**src/rtl/noise_estimation_block_stats_pkg.sv**
```systemverilog
// Shared defaults, FSM state type and accumulator width helpers for the
// noise-estimation block statistics unit.
package noise_est_pkg;

  localparam int unsigned PIXEL_WIDTH_DEFAULT = 8;
  localparam int unsigned BLOCK_SIZE_DEFAULT  = 4;

  typedef enum logic [1:0] {
    IDLE  = 2'd0,
    ACCUM = 2'd1,
    DONE  = 2'd2
  } state_e;

  // log2 of the number of pixels in one block (BLOCK_SIZE is a power of two)
  function automatic int unsigned log2_n(input int unsigned bs);
    return $clog2(bs * bs);
  endfunction

  function automatic int unsigned sum_width(input int unsigned pw, input int unsigned bs);
    return pw + log2_n(bs);
  endfunction

  function automatic int unsigned sumsq_width(input int unsigned pw, input int unsigned bs);
    return 2 * pw + log2_n(bs);
  endfunction

endpackage

```
**src/rtl/noise_estimation_block_stats_if.sv**
```systemverilog
// Frame control, pixel stream and result bus of the block statistics unit.
interface noise_estimation_block_stats_if #(
  parameter int unsigned DATA_WIDTH  = 32,
  parameter int unsigned PIXEL_WIDTH = 8
);
  logic [15:0]              frame_height;
  logic [15:0]              frame_width;
  logic                     start_of_frame;
  logic                     noise_estimation_en;
  logic [DATA_WIDTH-1:0]    data_in;
  logic                     data_valid;
  logic [PIXEL_WIDTH-1:0]   block_mean;
  logic [2*PIXEL_WIDTH-1:0] block_var;
  logic                     block_valid;
  logic [2*PIXEL_WIDTH-1:0] noise_var;
  logic                     noise_valid;
  logic                     busy;

  modport master (
    output frame_height, frame_width, start_of_frame, noise_estimation_en,
           data_in, data_valid,
    input  block_mean, block_var, block_valid, noise_var, noise_valid, busy
  );

  modport slave (
    input  frame_height, frame_width, start_of_frame, noise_estimation_en,
           data_in, data_valid,
    output block_mean, block_var, block_valid, noise_var, noise_valid, busy
  );
endinterface

```
**src/rtl/noise_estimation_block_stats_block_variance_calc.sv**
```systemverilog
// Two-stage mean / variance pipeline for one completed block.
module block_variance_calc
  import noise_est_pkg::*;
#(
  parameter int unsigned PIXEL_WIDTH = PIXEL_WIDTH_DEFAULT,
  parameter int unsigned BLOCK_SIZE  = BLOCK_SIZE_DEFAULT
) (
  input  logic                                            clk,
  input  logic                                            rst_n,
  input  logic                                            flush,
  input  logic                                            in_valid,
  input  logic [sum_width(PIXEL_WIDTH, BLOCK_SIZE)-1:0]   sum,
  input  logic [sumsq_width(PIXEL_WIDTH, BLOCK_SIZE)-1:0] sumsq,
  output logic [PIXEL_WIDTH-1:0]                          block_mean,
  output logic [2*PIXEL_WIDTH-1:0]                        block_var,
  output logic                                            block_valid
);
  localparam int unsigned L     = log2_n(BLOCK_SIZE);
  localparam int unsigned VAR_W = 2 * PIXEL_WIDTH;

  logic                   s1_valid_q, s1_valid_d;
  logic [PIXEL_WIDTH-1:0] mean1_q, mean1_d;
  logic [VAR_W-1:0]       ex2_q, ex2_d;
  logic                   block_valid_q, block_valid_d;
  logic [PIXEL_WIDTH-1:0] block_mean_q, block_mean_d;
  logic [VAR_W-1:0]       block_var_q, block_var_d;
  logic [VAR_W-1:0]       mm_c;

  // Stage 1 divides by N; stage 2 forms E[x^2] - mean^2, floored at zero
  always_comb begin
    s1_valid_d    = in_valid & ~flush;
    mean1_d       = mean1_q;
    ex2_d         = ex2_q;
    if (in_valid) begin
      mean1_d = PIXEL_WIDTH'(sum >> L);
      ex2_d   = VAR_W'(sumsq >> L);
    end
    mm_c          = VAR_W'(mean1_q) * VAR_W'(mean1_q);
    block_valid_d = s1_valid_q & ~flush;
    block_mean_d  = block_mean_q;
    block_var_d   = block_var_q;
    if (s1_valid_q && !flush) begin
      block_mean_d = mean1_q;
      block_var_d  = (ex2_q >= mm_c) ? (ex2_q - mm_c) : '0;
    end
  end

  // Pipeline registers
  always_ff @(posedge clk or negedge rst_n) begin
    if (!rst_n) begin
      s1_valid_q    <= 1'b0;
      mean1_q       <= '0;
      ex2_q         <= '0;
      block_valid_q <= 1'b0;
      block_mean_q  <= '0;
      block_var_q   <= '0;
    end else begin
      s1_valid_q    <= s1_valid_d;
      mean1_q       <= mean1_d;
      ex2_q         <= ex2_d;
      block_valid_q <= block_valid_d;
      block_mean_q  <= block_mean_d;
      block_var_q   <= block_var_d;
    end
  end

  assign block_valid = block_valid_q;
  assign block_mean  = block_mean_q;
  assign block_var   = block_var_q;

endmodule

```
**src/rtl/noise_estimation_block_stats.sv**
```systemverilog
// Per-block mean/variance accumulation and minimum-variance frame noise estimate.
module noise_estimation_block_stats
  import noise_est_pkg::*;
#(
  parameter int unsigned DATA_WIDTH  = 32,
  parameter int unsigned PIXEL_WIDTH = PIXEL_WIDTH_DEFAULT,
  parameter int unsigned BLOCK_SIZE  = BLOCK_SIZE_DEFAULT
) (
  input logic                           clk,
  input logic                           rst_n,
  noise_estimation_block_stats_if.slave bus
);
  localparam int unsigned N     = BLOCK_SIZE * BLOCK_SIZE;
  localparam int unsigned L     = log2_n(BLOCK_SIZE);
  localparam int unsigned BS_SH = $clog2(BLOCK_SIZE);
  localparam int unsigned SUM_W = sum_width(PIXEL_WIDTH, BLOCK_SIZE);
  localparam int unsigned SQ_W  = sumsq_width(PIXEL_WIDTH, BLOCK_SIZE);
  localparam int unsigned VAR_W = 2 * PIXEL_WIDTH;
  localparam int unsigned CNT_W = 32;

  state_e             state_q, state_d;
  logic [CNT_W-1:0]   blocks_total_q, blocks_total_d;
  logic [CNT_W-1:0]   issued_q, issued_d;
  logic [CNT_W-1:0]   block_cnt_q, block_cnt_d;
  logic [VAR_W-1:0]   min_var_q, min_var_d;
  logic [L-1:0]       pix_cnt_q, pix_cnt_d;
  logic [SUM_W-1:0]   sum_q, sum_d, hand_sum_q, hand_sum_d;
  logic [SQ_W-1:0]    sumsq_q, sumsq_d, hand_sumsq_q, hand_sumsq_d;
  logic               hand_valid_q, hand_valid_d;
  logic [VAR_W-1:0]   noise_var_q, noise_var_d;
  logic               noise_valid_q, noise_valid_d;
  logic               busy_q, busy_d;

  logic               sof_c, accept_c, last_block_c;
  logic [CNT_W-1:0]   frame_total_c;
  logic [PIXEL_WIDTH-1:0] pix_c;
  logic [VAR_W-1:0]   pix_sq_c, min_c;
  logic               blk_valid;
  logic [PIXEL_WIDTH-1:0] blk_mean;
  logic [VAR_W-1:0]   blk_var;
  logic               unused_data_hi;

  assign unused_data_hi = ^bus.data_in[DATA_WIDTH-1:PIXEL_WIDTH];

  // Frame geometry, beat qualification and end-of-frame detection
  always_comb begin
    sof_c         = bus.start_of_frame;
    frame_total_c = CNT_W'(bus.frame_height >> BS_SH) * CNT_W'(bus.frame_width >> BS_SH);
    pix_c         = bus.data_in[PIXEL_WIDTH-1:0];
    pix_sq_c      = VAR_W'(pix_c) * VAR_W'(pix_c);
    accept_c      = (state_q == ACCUM) && bus.data_valid && bus.noise_estimation_en &&
                    (issued_q < blocks_total_q);
    last_block_c  = blk_valid && ((block_cnt_q + CNT_W'(1)) == blocks_total_q);
    min_c         = (blk_var < min_var_q) ? blk_var : min_var_q;
  end

  // Next-state logic; start_of_frame re-arms from any state
  always_comb begin
    state_d = state_q;
    if (sof_c) begin
      state_d = (frame_total_c == '0) ? DONE : ACCUM;
    end else begin
      unique case (state_q)
        IDLE:    state_d = IDLE;
        ACCUM:   if (last_block_c) state_d = DONE;
        DONE:    state_d = IDLE;
        default: state_d = IDLE;
      endcase
    end
  end

  // Registered frame outputs: noise pulse coincides with the DONE cycle
  always_comb begin
    noise_valid_d = 1'b0;
    noise_var_d   = noise_var_q;
    busy_d        = (state_d == ACCUM);
    if (sof_c) begin
      if (frame_total_c == '0) begin
        noise_valid_d = 1'b1;
        noise_var_d   = '0;
      end
    end else if ((state_q == ACCUM) && last_block_c) begin
      noise_valid_d = 1'b1;
      noise_var_d   = min_c;
    end
  end

  // Accumulators, block hand-off and running minimum
  always_comb begin
    blocks_total_d = blocks_total_q;
    issued_d       = issued_q;
    block_cnt_d    = block_cnt_q;
    min_var_d      = min_var_q;
    pix_cnt_d      = pix_cnt_q;
    sum_d          = sum_q;
    sumsq_d        = sumsq_q;
    hand_valid_d   = 1'b0;
    hand_sum_d     = hand_sum_q;
    hand_sumsq_d   = hand_sumsq_q;
    if (sof_c) begin
      blocks_total_d = frame_total_c;
      issued_d       = '0;
      block_cnt_d    = '0;
      min_var_d      = '1;
      pix_cnt_d      = '0;
      sum_d          = '0;
      sumsq_d        = '0;
    end else begin
      if (accept_c) begin
        if (pix_cnt_q == L'(N - 1)) begin
          hand_valid_d = 1'b1;
          hand_sum_d   = sum_q + SUM_W'(pix_c);
          hand_sumsq_d = sumsq_q + SQ_W'(pix_sq_c);
          pix_cnt_d    = '0;
          sum_d        = '0;
          sumsq_d      = '0;
          issued_d     = issued_q + CNT_W'(1);
        end else begin
          pix_cnt_d = pix_cnt_q + L'(1);
          sum_d     = sum_q + SUM_W'(pix_c);
          sumsq_d   = sumsq_q + SQ_W'(pix_sq_c);
        end
      end
      if (blk_valid && (state_q == ACCUM)) begin
        min_var_d   = min_c;
        block_cnt_d = block_cnt_q + CNT_W'(1);
      end
    end
  end

  // State register
  always_ff @(posedge clk or negedge rst_n) begin
    if (!rst_n) state_q <= IDLE;
    else        state_q <= state_d;
  end

  // Datapath and output registers
  always_ff @(posedge clk or negedge rst_n) begin
    if (!rst_n) begin
      blocks_total_q <= '0;
      issued_q       <= '0;
      block_cnt_q    <= '0;
      min_var_q      <= '0;
      pix_cnt_q      <= '0;
      sum_q          <= '0;
      sumsq_q        <= '0;
      hand_valid_q   <= 1'b0;
      hand_sum_q     <= '0;
      hand_sumsq_q   <= '0;
      noise_var_q    <= '0;
      noise_valid_q  <= 1'b0;
      busy_q         <= 1'b0;
    end else begin
      blocks_total_q <= blocks_total_d;
      issued_q       <= issued_d;
      block_cnt_q    <= block_cnt_d;
      min_var_q      <= min_var_d;
      pix_cnt_q      <= pix_cnt_d;
      sum_q          <= sum_d;
      sumsq_q        <= sumsq_d;
      hand_valid_q   <= hand_valid_d;
      hand_sum_q     <= hand_sum_d;
      hand_sumsq_q   <= hand_sumsq_d;
      noise_var_q    <= noise_var_d;
      noise_valid_q  <= noise_valid_d;
      busy_q         <= busy_d;
    end
  end

  block_variance_calc #(
    .PIXEL_WIDTH (PIXEL_WIDTH),
    .BLOCK_SIZE  (BLOCK_SIZE)
  ) u_calc (
    .clk         (clk),
    .rst_n       (rst_n),
    .flush       (sof_c),
    .in_valid    (hand_valid_q),
    .sum         (hand_sum_q),
    .sumsq       (hand_sumsq_q),
    .block_mean  (blk_mean),
    .block_var   (blk_var),
    .block_valid (blk_valid)
  );

  assign bus.block_mean  = blk_mean;
  assign bus.block_var   = blk_var;
  assign bus.block_valid = blk_valid;
  assign bus.noise_var   = noise_var_q;
  assign bus.noise_valid = noise_valid_q;
  assign bus.busy        = busy_q;

endmodule

```
**src/flat_wrapper.sv**
```systemverilog
// flat-port wrapper written by rule: the top's interface ports become plain ports
module noise_estimation_block_stats_flat import noise_est_pkg::*;
#(
  parameter int unsigned DATA_WIDTH  = 32,
  parameter int unsigned PIXEL_WIDTH = PIXEL_WIDTH_DEFAULT,
  parameter int unsigned BLOCK_SIZE  = BLOCK_SIZE_DEFAULT
)
  (clk, rst_n, bus_frame_height, bus_frame_width, bus_start_of_frame, bus_noise_estimation_en, bus_data_in, bus_data_valid, bus_block_mean, bus_block_var, bus_block_valid, bus_noise_var, bus_noise_valid, bus_busy);
  noise_estimation_block_stats_if #(.DATA_WIDTH(DATA_WIDTH), .PIXEL_WIDTH(PIXEL_WIDTH)) bus_i ();
  input logic clk;
  input logic rst_n;
  input wire logic [$bits(bus_i.frame_height)-1:0] bus_frame_height;
  input wire logic [$bits(bus_i.frame_width)-1:0] bus_frame_width;
  input wire logic [$bits(bus_i.start_of_frame)-1:0] bus_start_of_frame;
  input wire logic [$bits(bus_i.noise_estimation_en)-1:0] bus_noise_estimation_en;
  input wire logic [$bits(bus_i.data_in)-1:0] bus_data_in;
  input wire logic [$bits(bus_i.data_valid)-1:0] bus_data_valid;
  output wire logic [$bits(bus_i.block_mean)-1:0] bus_block_mean;
  output wire logic [$bits(bus_i.block_var)-1:0] bus_block_var;
  output wire logic [$bits(bus_i.block_valid)-1:0] bus_block_valid;
  output wire logic [$bits(bus_i.noise_var)-1:0] bus_noise_var;
  output wire logic [$bits(bus_i.noise_valid)-1:0] bus_noise_valid;
  output wire logic [$bits(bus_i.busy)-1:0] bus_busy;
  assign bus_i.frame_height = bus_frame_height;
  assign bus_i.frame_width = bus_frame_width;
  assign bus_i.start_of_frame = bus_start_of_frame;
  assign bus_i.noise_estimation_en = bus_noise_estimation_en;
  assign bus_i.data_in = bus_data_in;
  assign bus_i.data_valid = bus_data_valid;
  assign bus_block_mean = bus_i.block_mean;
  assign bus_block_var = bus_i.block_var;
  assign bus_block_valid = bus_i.block_valid;
  assign bus_noise_var = bus_i.noise_var;
  assign bus_noise_valid = bus_i.noise_valid;
  assign bus_busy = bus_i.busy;
  noise_estimation_block_stats #(.DATA_WIDTH(DATA_WIDTH), .PIXEL_WIDTH(PIXEL_WIDTH), .BLOCK_SIZE(BLOCK_SIZE)) u_core (.clk(clk), .rst_n(rst_n), .bus(bus_i));
endmodule
```
**config.mk**
```make
export PLATFORM = asap7
export DESIGN_NAME = noise_estimation_block_stats_flat
export DESIGN_NICKNAME = d
export VERILOG_FILES = /design/src/rtl/noise_estimation_block_stats_pkg.sv /design/src/rtl/noise_estimation_block_stats_if.sv /design/src/rtl/noise_estimation_block_stats_block_variance_calc.sv /design/src/rtl/noise_estimation_block_stats.sv /design/src/flat_wrapper.sv
export SDC_FILE = /design/constraint.sdc
export NUM_CORES = 1
export LEC_CHECK = 0
export BUFFER_PORTS_ARGS = -buffer_cell BUFx2_ASAP7_75t_R
export CAP_MARGIN = 20
export CORE_ASPECT_RATIO = 0.9
export CORE_MARGIN = 1
export CORE_UTILIZATION = 38
export CORNER = TC
export CTS_CLUSTER_DIAMETER = 30
export CTS_CLUSTER_SIZE = 14
export DETAILED_ROUTE_END_ITERATION = 10
export SKIP_CTS_REPAIR_TIMING = 1
export SLEW_MARGIN = 5
export SYNTH_ARGS = -nofsm -noshare
export SYNTH_HDL_FRONTEND = slang
export SYNTH_SLANG_ARGS = --single-unit
```
**constraint.sdc**
```tcl
# times in ps, capacitances in fF
create_clock -name clk -period 1087 [get_ports clk]
set_input_delay 0 -clock clk [delete_from_list [all_inputs] [get_ports clk]]
set_output_delay 0 -clock clk [all_outputs]
set_load 1 [all_outputs]
```
==> metrics.cfg, run 1 <==
[synth]
synth_largest_area_cell=DFFASRHQNx1
synthDistinctLibCells=44
synth_cells=2711
yosysWarnings=1
synth.top_cells.by_area=DFFASRHQNx1 26%, FAx1 11%, XNOR2x2 8.4%
synth_flop_cell=DFFASRHQNx1
ys_seq_elements=237
synth-seq-area-share_pct=26.4
synth_commonest_cells=493 x INVx1, 274 x AND2x2, 237 x DFFASRHQNx1
async_flop_share_pct=100
netlist.area_leader.share_pct=26.4
synth.most_common_cell=INVx1
syn_area_per_cell_um2=0.126
netlist_area_um2=341

[sta]
clock-skew-final_ps=9.52
worst_pin_slew_ps=409
relSlewSlack_pct=-27.9
fin_crit_sh_pct=91.2
holdWs_ps=-6.89
fmax_ghz=1.01
setup-tns-final_ps=0
rsz0062_at_grt=false
finalSetupViolCount=0
fin_crit_ps=991
setup_ws_ps=95.8
drv_slew=73
hold_viol=19

[power]
p_leak_uw=0.275
power_density_nw_per_um2=4770
ir_drop_uv=3440

[final_layout]
stdcell_area_um2=364
area_delta_synth_final_pct=6.99
drive_gt1_share_pct=34.1
fill_cells=4623
antenna_cells=0
nets=3216

[setup_path]
startpoint_type=flip-flop
arrival_ps=1051
slowest_stage=DFFASRHQNx1
worst_path_largest_cell_delay_ps=107
critPathTopFamily=adder cells
path_cells=FAx1, FAx1, INVx1, FAx1, INVx1, FAx1, FAx1, FAx1, INVx1, OA21x2, AND5x1, OR3x1, MAJx2, MAJx2, MAJx2, MAJx2, MAJx2, MAJx2, OR2x2, OAI22x1
cp-end-kind=flip-flop
required_ps=1147
crit_fanout=15
cp.buffers_inverters=3
critPathKind=reg2reg

[detailed_routing]
routed_via_density=6.99
wl_m2_um=2940
routed_wl_um=6420
vias=22476
ant_nets=0
first_iter_violations=640
drc=0
wl_m3_um=2920
drt-wirelength-per-cell_um=2.00
dr.pass1.iters=5
wl_m4_um=490

[clocking]
cts_root_buf=BUFx8
cts_tree=built
cts_sinks=237
clk_latency_ps=90
cts_buffers=20
clkTransAtPathRegs_ps=16
cts_htree_levels=1
clockBufferDepth=3

[placed_design]
gp_congestion=0.547
port_buffers=83
place_ws_ps=65.2
hpwl_um=4920
postPlaceCellArea_um2=356

[global_routing]
grt_pass1_wl_um=10400
grt_pass1_vias=20546
grt_remaining_overflow=0
grt_max_degree=114
track_usage_pct=7.55

[floorplan]
die_area_um2=1020
ioPinCount=112
start_util_pct=38.5
fp.dieW_um=33.6
fp.dieH_um=30.4
rows=104
core_um2=884

[status]
status=finished, violations left
violations=hold timing, slew limit

[flow_run]
drv_cap=0

[min_path]
min_path_type=in2async

-- tightest hold or removal path, stage by stage --
cell	delay (ps)
BUFx2	13
BUFx2	15
BUFx2	17
BUFx6f	15
BUFx3	60
-- path summary, 6_finish.rpt --
kind | startpoint | to | slack, ps | cells past startpoint
worst max register to register | u_core.u_calc.mean1_q[4] | u_core.u_calc.block_var[4] | 96 | 20
worst min-delay path | rst_n | u_core.block_cnt_q[24] | -7 | 5
worst min register to register | u_core.sum_q[11] | u_core.sum_q[11] | 56 | 1
max in group asynchronous | rst_n | u_core.hand_sumsq_q[6] | 948 | 6
min in group clk | bus_data_valid | u_core.hand_valid_q | -0.8 | 7
worst max-delay path | u_core.u_calc.mean1_q[4] | u_core.u_calc.block_var[4] | 96 | 20
-- metal layers --
metal | up-vias | track usage [%] | share of wire (%)
M1 | 8458 | - | -
M4 | 58 | 1.16 | 7.6
M5 | 0 | 0.790 | 1.2
M3 | 890 | 14.1 | 45
M2 | 13070 | 21.0 | 46
M7 | - | 0 | 0
M6 | 0 | 0 | 0
-- layout by cell type, fill, tap and decap left out, types with 10 or more instances in the layout --
cell / instances
BUFx16f: 18
OA21x2: 109
XNOR2x2: 178
AND3x1: 84
NOR2x1: 78
OR4x1: 21
OA22x2: 12
MAJx2: 77
AO221x1: 10
AOI21x1: 23
DFFASRHQNx1: 237
OAI21x1: 44
BUFx2: 104
OR2x2: 64
XOR2x2: 79
OAI22x1: 29
AND2x2: 274
OR5x1: 20
INVx1: 492
BUFx3: 24
AO22x1: 19
NAND2x1: 175
OR3x1: 87
FAx1: 191
OA211x2: 42
AND4x1: 17
TIEHIx1: 237
AO21x1: 150
-- area by class of cell --
| cell class | instances | area [um2] | area share [%] |
|---|---|---|---|
| Timing Repair Buffer | 131 | 10.2 | 2.80 |
| Inverter | 493 | 21.6 | 5.92 |
| Tap cell | 261 | 7.61 | 2.09 |
| Sequential cell | 237 | 89.8 | 24.7 |
| Clock buffer | 22 | 6.37 | 1.75 |
| Multi-Input combinational cell | 1836 | 218 | 59.9 |
| Tie cell | 237 | 10.4 | 2.84 |
-- cells by family (layout without fill, tap and decap cells) --
| group | count (synthesis) | after routing | synth area share [%] |
|---|---|---|---|
| and+or+nand+nor | 834 | 834 | 21.9 |
| buffers and inverters | 637 | 646 | 9.48 |
| AOI/OAI and AO/OA | 477 | 477 | 15.7 |
| adders and majority gates | 268 | 268 | 14.4 |
| xor gates and xnor gates | 257 | 257 | 12.1 |
| DFF | 237 | 237 | 26.4 |
| other | 1 | 237 | 0.0128 |
-- per-stage QoR --
step / cells / utilization [%] / total power [uW]
global placement: 3172 / 40.3 / 1530
detailed placement: 3172 / 40.3 / 1530
floorplan: 2947 / - / 1420
finish: 3217 / 41.2 / 1740
CTS: 3194 / 41.0 / 1750
global route: 3217 / 41.2 / 1830
-- power breakdown --
group	switching (uW)	total (uW)	internal, uW
registers	26.0	234	208
clock network	94.9	218	123
logic	629	1290	659
total	750	1740	990
-- flip-flops by register name (all words and copies together) (netlist names) --
signal and cells:
u_core.u_calc.ex2_q 16, u_core.u_calc.mean1_q 8, u_core.u_calc.block_mean 8, u_core.pix_cnt_q 4, u_core.sum_q 12, u_core.bus.noise_var 16
u_core.hand_sumsq_q 16, u_core.min_var_q 16, u_core.block_cnt_q 32, u_core.issued_q 32, u_core.u_calc.s1_valid_q 1, u_core.bus.noise_valid 1
u_core.state_q 1, u_core.hand_valid_q 1, u_core.sumsq_q 20, u_core.blocks_total_q 28, u_core.u_calc.block_valid 1, u_core.u_calc.block_var 16
u_core.hand_sum_q 8
(Power assumes the default switching activity.)
==> run 2, diff against run 1 <==
--- a/config.mk
+++ b/config.mk
@@ -5,6 +5,7 @@
 export SDC_FILE = /design/constraint.sdc
 export NUM_CORES = 1
 export LEC_CHECK = 0
+export ABC_CLOCK_PERIOD_IN_PS = 1087
 export BUFFER_PORTS_ARGS = -buffer_cell BUFx2_ASAP7_75t_R
 export CAP_MARGIN = 20
 export CORE_ASPECT_RATIO = 0.9
@@ -14,6 +15,7 @@
 export CTS_CLUSTER_DIAMETER = 30
 export CTS_CLUSTER_SIZE = 14
 export DETAILED_ROUTE_END_ITERATION = 10
+export RECOVER_POWER = 25
 export SKIP_CTS_REPAIR_TIMING = 1
 export SLEW_MARGIN = 5
 export SYNTH_ARGS = -nofsm -noshare
==> run 2 against run 1 <==
Compared with the run above:
- the flow finishes with violations (hold timing, capacitance limit, slew limit)
- routed wire length down 0.11%
- global-route usage stayed put
- die area is the same
- non-clock buffer count is the same
- via count is 0.24% lower
- utilization is essentially flat
- count of clock-buffer cells in the layout unchanged
- cell count unchanged
- critical path type unchanged
- critical path depth stayed put
- cell area hardly changed
==> metrics.cfg, run 2 (synthesis results as in run 1) <==
[global_routing]
grt_pass1_wl_um=10400  ; unchanged
grt_pass1_vias=20546  ; unchanged
grt_max_degree=114  ; unchanged
grt_remaining_overflow=0  ; unchanged
track_usage_pct=7.55  ; unchanged

[sta]
clock-skew-final_ps=9.55  ; +0.0292 ps
worst_pin_slew_ps=584  ; +175 ps
fin_crit_sh_pct=91.3  ; about the same
drv_slew=126  ; +73%
holdWs_ps=-0.820  ; +6.07 ps
fin_crit_ps=992  ; +0.790 ps
setup_ws_ps=95.0  ; -0.790 ps
hold_viol=1  ; -18
fmax_ghz=1.01  ; about the same
relSlewSlack_pct=-82.4  ; -55 points
finalSetupViolCount=0  ; unchanged
rsz0062_at_grt=false
setup-tns-final_ps=0  ; unchanged

[floorplan]
core_um2=884  ; unchanged
ioPinCount=112  ; unchanged
rows=104  ; unchanged
fp.dieH_um=30.4  ; unchanged
start_util_pct=38.5  ; unchanged
fp.dieW_um=33.6  ; unchanged
die_area_um2=1020  ; unchanged

[clocking]
clk_latency_ps=90  ; about the same
cts_root_buf=BUFx8
cts_sinks=237  ; unchanged
cts_buffers=20  ; unchanged
clkTransAtPathRegs_ps=16  ; about the same
cts_htree_levels=1  ; unchanged
clockBufferDepth=3  ; unchanged
cts_tree=built

[placed_design]
place_ws_ps=65.2  ; unchanged
port_buffers=83  ; unchanged
hpwl_um=4920  ; unchanged
gp_congestion=0.547  ; unchanged
postPlaceCellArea_um2=356  ; unchanged

[power]
p_clk_share_pct=12.5  ; about the same
comb_power_share_pct=74.0  ; about the same
power_density_nw_per_um2=4780  ; about the same
p_int_uw=990  ; about the same
p_leak_uw=0.275  ; -0.17%
switching_share_pct=43.1  ; about the same
power.switching_uw=750  ; about the same
ir_drop_uv=3440  ; about the same
seqPwrFrac_pct=13.4  ; about the same

[min_path]
min_path_type=in2reg

[status]
violations=hold timing, capacitance limit, slew limit
status=finished, violations left

[setup_path]
critPathTopFamily=adder cells
arrival_ps=1052  ; about the same
slowest_stage=DFFASRHQNx1
cp-end-kind=flip-flop
path_cells=FAx1, FAx1, INVx1, FAx1, INVx1, FAx1, FAx1, FAx1, INVx1, OA21x2, AND5x1, OR3x1, MAJx2, MAJx2, MAJx2, MAJx2, MAJx2, MAJx2, OR2x2, OAI22x1
required_ps=1147  ; about the same
startpoint_type=flip-flop
worst_path_largest_cell_delay_ps=107  ; about the same
cp.buffers_inverters=3  ; unchanged
critPathKind=reg2reg
crit_fanout=15  ; unchanged

[detailed_routing]
drc=0  ; unchanged
vias=22422  ; -0.24%
routed_wl_um=6420  ; -0.11%
first_iter_violations=635  ; -0.78%
routed_via_density=6.97  ; -0.24%
drt-wirelength-per-cell_um=1.99  ; -0.11%
ant_nets=0  ; unchanged
dr.pass1.iters=4  ; -1

[final_layout]
drive_gt1_share_pct=34.1  ; unchanged
seqCellArea_um2=89.8  ; unchanged
fill_cells=4624  ; +0.022%
final_common_cell=INVx1
top_regs=u_core.block_cnt_q: 32 flops, u_core.issued_q: 32 flops, u_core.blocks_total_q: 28 flops
area_delta_synth_final_pct=6.92  ; about the same
antenna_cells=0  ; unchanged
stdcell_area_um2=364  ; about the same
layout_common_cells=492 x INVx1, 274 x AND2x2, 237 x DFFASRHQNx1, 237 x TIEHIx1, 191 x FAx1
multi_input_area_um2=218  ; unchanged
nets=3216  ; unchanged

[flow_run]
drv_cap=1  ; +1

==> run 2: cell count changes in the layout (fill, tap and decap cells not counted) <==
cell | before | now
BUFx3 | 24 | 23
BUFx6f | 3 | 1
BUFx2 | 104 | 108
BUFx8 | 4 | 3
==> run 2: power groups by stage <==
stage / logic, uW / clock network, uW / registers [uW]
finish: 1290 / 218 / 234
CTS: 1300 / 221 / 234
global route: 1360 / 230 / 236
global placement: 1290 / 0 / 237
floorplan: 1190 / 0 / 231
detailed placement: 1290 / 0 / 237
==> run 2: routing by layer <==
metal | GRT usage, % | wire [um]
M2 | 21.0 | 2930
M3 | 14.1 | 2920
M4 | 1.16 | 486
M5 | 0.790 | 75
M6 | 0 | 0
M7 | 0 | 0
==> run 2: worst min-delay path, delay by kind of cell <==
kind / cells / cell delay, ps
AO/OA/AOI/OAI: 2 / 36
buffers and inverters: 2 / 21
AND/OR/NAND/NOR: 3 / 43
==> run 2: cell type report <==
class | instances | share of cell area [%]
clock buffer | 22 | 1.75
sequential | 237 | 24.7
tie | 237 | 2.85
timing repair buffer | 131 | 2.73
inverter | 493 | 5.93
multi-input combinational | 1836 | 60.0
tap | 261 | 2.09
==> run 2: path summary, 6_finish.rpt <==
check / startpoint / to / slack [ps] / cells after the start
worst max-delay path: u_core.u_calc.mean1_q[4] / u_core.u_calc.block_var[4] / 95 / 20
worst min-delay path: bus_data_valid / u_core.hand_valid_q / -0.8 / 7
worst max register to register: u_core.u_calc.mean1_q[4] / u_core.u_calc.block_var[4] / 95 / 20
worst min register to register: u_core.sum_q[11] / u_core.sum_q[11] / 56 / 1
max in group asynchronous: rst_n / u_core.hand_sumsq_q[6] / 854 / 6
min in group asynchronous: rst_n / u_core.block_cnt_q[24] / 24 / 5
==> run 2: per-stage QoR <==
step | hold slack (ps) | total power, uW | utilization (%) | cells
3_3_place_gp | 9.55 | 1530 | 40.3 | 3172
3_5_place_dp | 5.37 | 1530 | 40.3 | 3172
2_1_floorplan | -21.2 | 1420 | - | 2947
6_report | -0.820 | 1740 | 41.2 | 3217
4_1_cts | -87.6 | 1750 | 41.0 | 3194
5_1_grt | 0.556 | 1830 | 41.2 | 3217
==> run 3, diff against run 2 <==
==> constraint.sdc (replaced) <==
# times in ps, capacitances in fF
create_clock -name clk -period 1087 [get_ports clk]
set_input_delay 163.05 -clock clk [delete_from_list [all_inputs] [get_ports clk]]
set_output_delay 163.05 -clock clk [all_outputs]
set_load 1 [all_outputs]
==> run 3 against run 2 <==
Compared with the run above:
- global-route usage barely moved
- cell count rose by 1.8%
- register-to-register slack improved by 17 ps
- worst setup slack got worse by 22 ps
- highest routed layer unchanged
- maximum frequency fell by 2.2%
- first-iteration DRC count fell by 4.9%
- combinational power rose by 10%
- flip-flop and latch count did not move
- the flow now finishes without violations
- routed wire length fell by 0.50%
==> metrics.cfg, run 3 (synthesis results as in run 1) <==
[setup_path]
worstReg2RegEnd=u_core.u_calc.block_var[0]
reg2reg_slack_ps=112  ; +17 ps
r2r_start=u_core.u_calc.mean1_q[4]
startpoint_type=input port
crit_fanout=17  ; +2
critPathKind=in2reg
arrival_ps=1079  ; +28 ps
worst_path_largest_cell_delay_ps=67  ; -40 ps
r2r.worst_path.cells=24  ; +20%
required_ps=1152  ; +6 ps
cp-end-kind=flip-flop
crit_start=bus_frame_width[5]
cpMostUsedCell=FAx1
slowest_stage=FAx1

[flow_run]
drv_cap=0  ; -1

[clocking]
cts_root_buf=BUFx8
clk_latency_ps=91  ; about the same
cts_tree=built
cts_htree_levels=1  ; unchanged
clkTransAtPathRegs_ps=13  ; -3 ps
clockBufferDepth=3  ; unchanged
cts_sinks=237  ; unchanged
cts_buffers=20  ; unchanged

[power]
p_leak_uw=0.283  ; +3.1%
comb_power_share_pct=76.0  ; +2.0 points
p_int_uw=1100  ; +11%
power_density_nw_per_um2=5060  ; +6.0%
power.switching_uw=773  ; +3.1%
p_clk_share_pct=11.6  ; -0.9 points
seqPwrFrac_pct=12.4  ; -1.0 points
ir_drop_uv=4450  ; +29%
switching_share_pct=41.2  ; -1.8 points
total_power_uw=1870  ; +7.7%

[floorplan]
core_um2=884  ; unchanged
start_util_pct=38.5  ; unchanged
fp.dieH_um=30.4  ; unchanged
die_area_um2=1020  ; unchanged
ioPinCount=112  ; unchanged
fp.dieW_um=33.6  ; unchanged
rows=104  ; unchanged

[global_routing]
grt_max_degree=120  ; +5.3%
track_usage_pct=7.58  ; +0.024 points
grt_remaining_overflow=0  ; unchanged
grt_pass1_vias=20583  ; +0.18%
grt_pass1_wl_um=10400  ; +0.29%

[sta]
fin_crit_ps=1014  ; +22.1 ps
fin_crit_sh_pct=93.3  ; +2.0 points
fmax_ghz=0.986  ; -2.2%
hold_viol=0  ; -1
relSlewSlack_pct=5.57  ; +88 points
drv_slew=0  ; -100%
worst_pin_slew_ps=302  ; -282 ps
setup-tns-final_ps=0  ; unchanged
rsz0062_at_grt=false
setup_ws_ps=72.9  ; -22.1 ps
clock-skew-final_ps=10.7  ; +1.16 ps
finalSetupViolCount=0  ; unchanged

[final_layout]
layout_common_cells=492 x INVx1, 274 x AND2x2, 237 x DFFASRHQNx1, 237 x TIEHIx1, 191 x FAx1
final_common_cell=INVx1
area_delta_synth_final_pct=8.68
top_regs=u_core.block_cnt_q: 32 flops, u_core.issued_q: 32 flops, u_core.blocks_total_q: 28 flops
antenna_cells=0  ; unchanged
fin_util_pct=41.9  ; +0.68 points
drive_gt1_share_pct=35.4  ; +1.3 points
nets=3273  ; +1.8%

[placed_design]
gp_congestion=0.554  ; +1.3%
hpwl_um=5020  ; +2.0%
place_ws_ps=-17.3  ; -82.6 ps
port_buffers=83  ; unchanged

[detailed_routing]
first_iter_violations=604  ; -4.9%
drc=0  ; unchanged
dr.pass1.iters=4  ; unchanged
routed_wl_um=6390  ; -0.50%
vias=22504  ; +0.37%
ant_nets=0  ; unchanged
routed_via_density=6.87  ; -1.4%
drt-wirelength-per-cell_um=1.95  ; -2.2%

[min_path]
min-delay-start=u_core.sum_q[11]
min_path_type=reg2reg
worst_hold_path.endpoint=u_core.sum_q[11]
hold_depth=1  ; -6

[status]
status=finished clean

-- run 3: cell types whose count changed in the layout (fill, tap and decap cells not counted) --
cell and delta:
BUFx2 -22, BUFx3 +69, AND3x1 -1, AND3x4 +1
BUFx6f +10
-- run 3: worst max-delay path by stage --
stage | to | slack (ps)
floorplan | u_core.bus.noise_var[10] | 0.2
global placement | u_core.bus.noise_var[10] | -16
detailed placement | u_core.bus.noise_var[11] | -17
CTS | u_core.bus.noise_var[10] | 72
global route | u_core.bus.noise_var[10] | 24
finish | u_core.bus.noise_var[10] | 73
-- run 3: worst max-delay path, delay by kind of cell --
family	cells	cell delay, ps
AO/OA/AOI/OAI	2	70
adder cells (fa/ha/maj)	7	309
buffers and inverters	8	174
AND/OR/NAND/NOR	10	354
-- run 3: power by group through the flow --
stage | logic, uW | registers, uW | clock network (uW)
6_report | 1420 | 233 | 217
5_1_grt | 1500 | 235 | 228
4_1_cts | 1440 | 233 | 220
3_5_place_dp | 1430 | 236 | 0
3_3_place_gp | 1430 | 236 | 0
2_1_floorplan | 1190 | 231 | 0
-- run 3: layout make-up --
type	count	area [um2]
inverters	493	21.6
clock buffers	22	6.37
fillers	4607	514
well taps	261	7.61
multi-input cells	1836	219
repair buffers	188	15.8
tie cells	237	10.4
flip-flops and latches	237	89.8
-- run 3: routing by layer --
metal | share of wire, % | vias up | wire length [um] | global-route usage (%)
M3 | 47 | 827 | 2980 | 14.3
M7 | 0 | - | 0 | 0
M4 | 6.7 | 62 | 425 | 1.04
M6 | 0 | 0 | 0 | 0
M5 | 1.4 | 0 | 88 | 0.942
M1 | - | 8573 | - | -
M2 | 45 | 13042 | 2890 | 20.8
-- run 3: through the flow --
stage                     cells  cell area (um2)  hold slack, ps
after floorplan            2947              351            54.8
after global placement     3250              364            56.1
after detailed placement   3250              364            57.2
after CTS                  3272              370            57.1
after global routing       3274              370            59.4
final                      3274              370            56.7
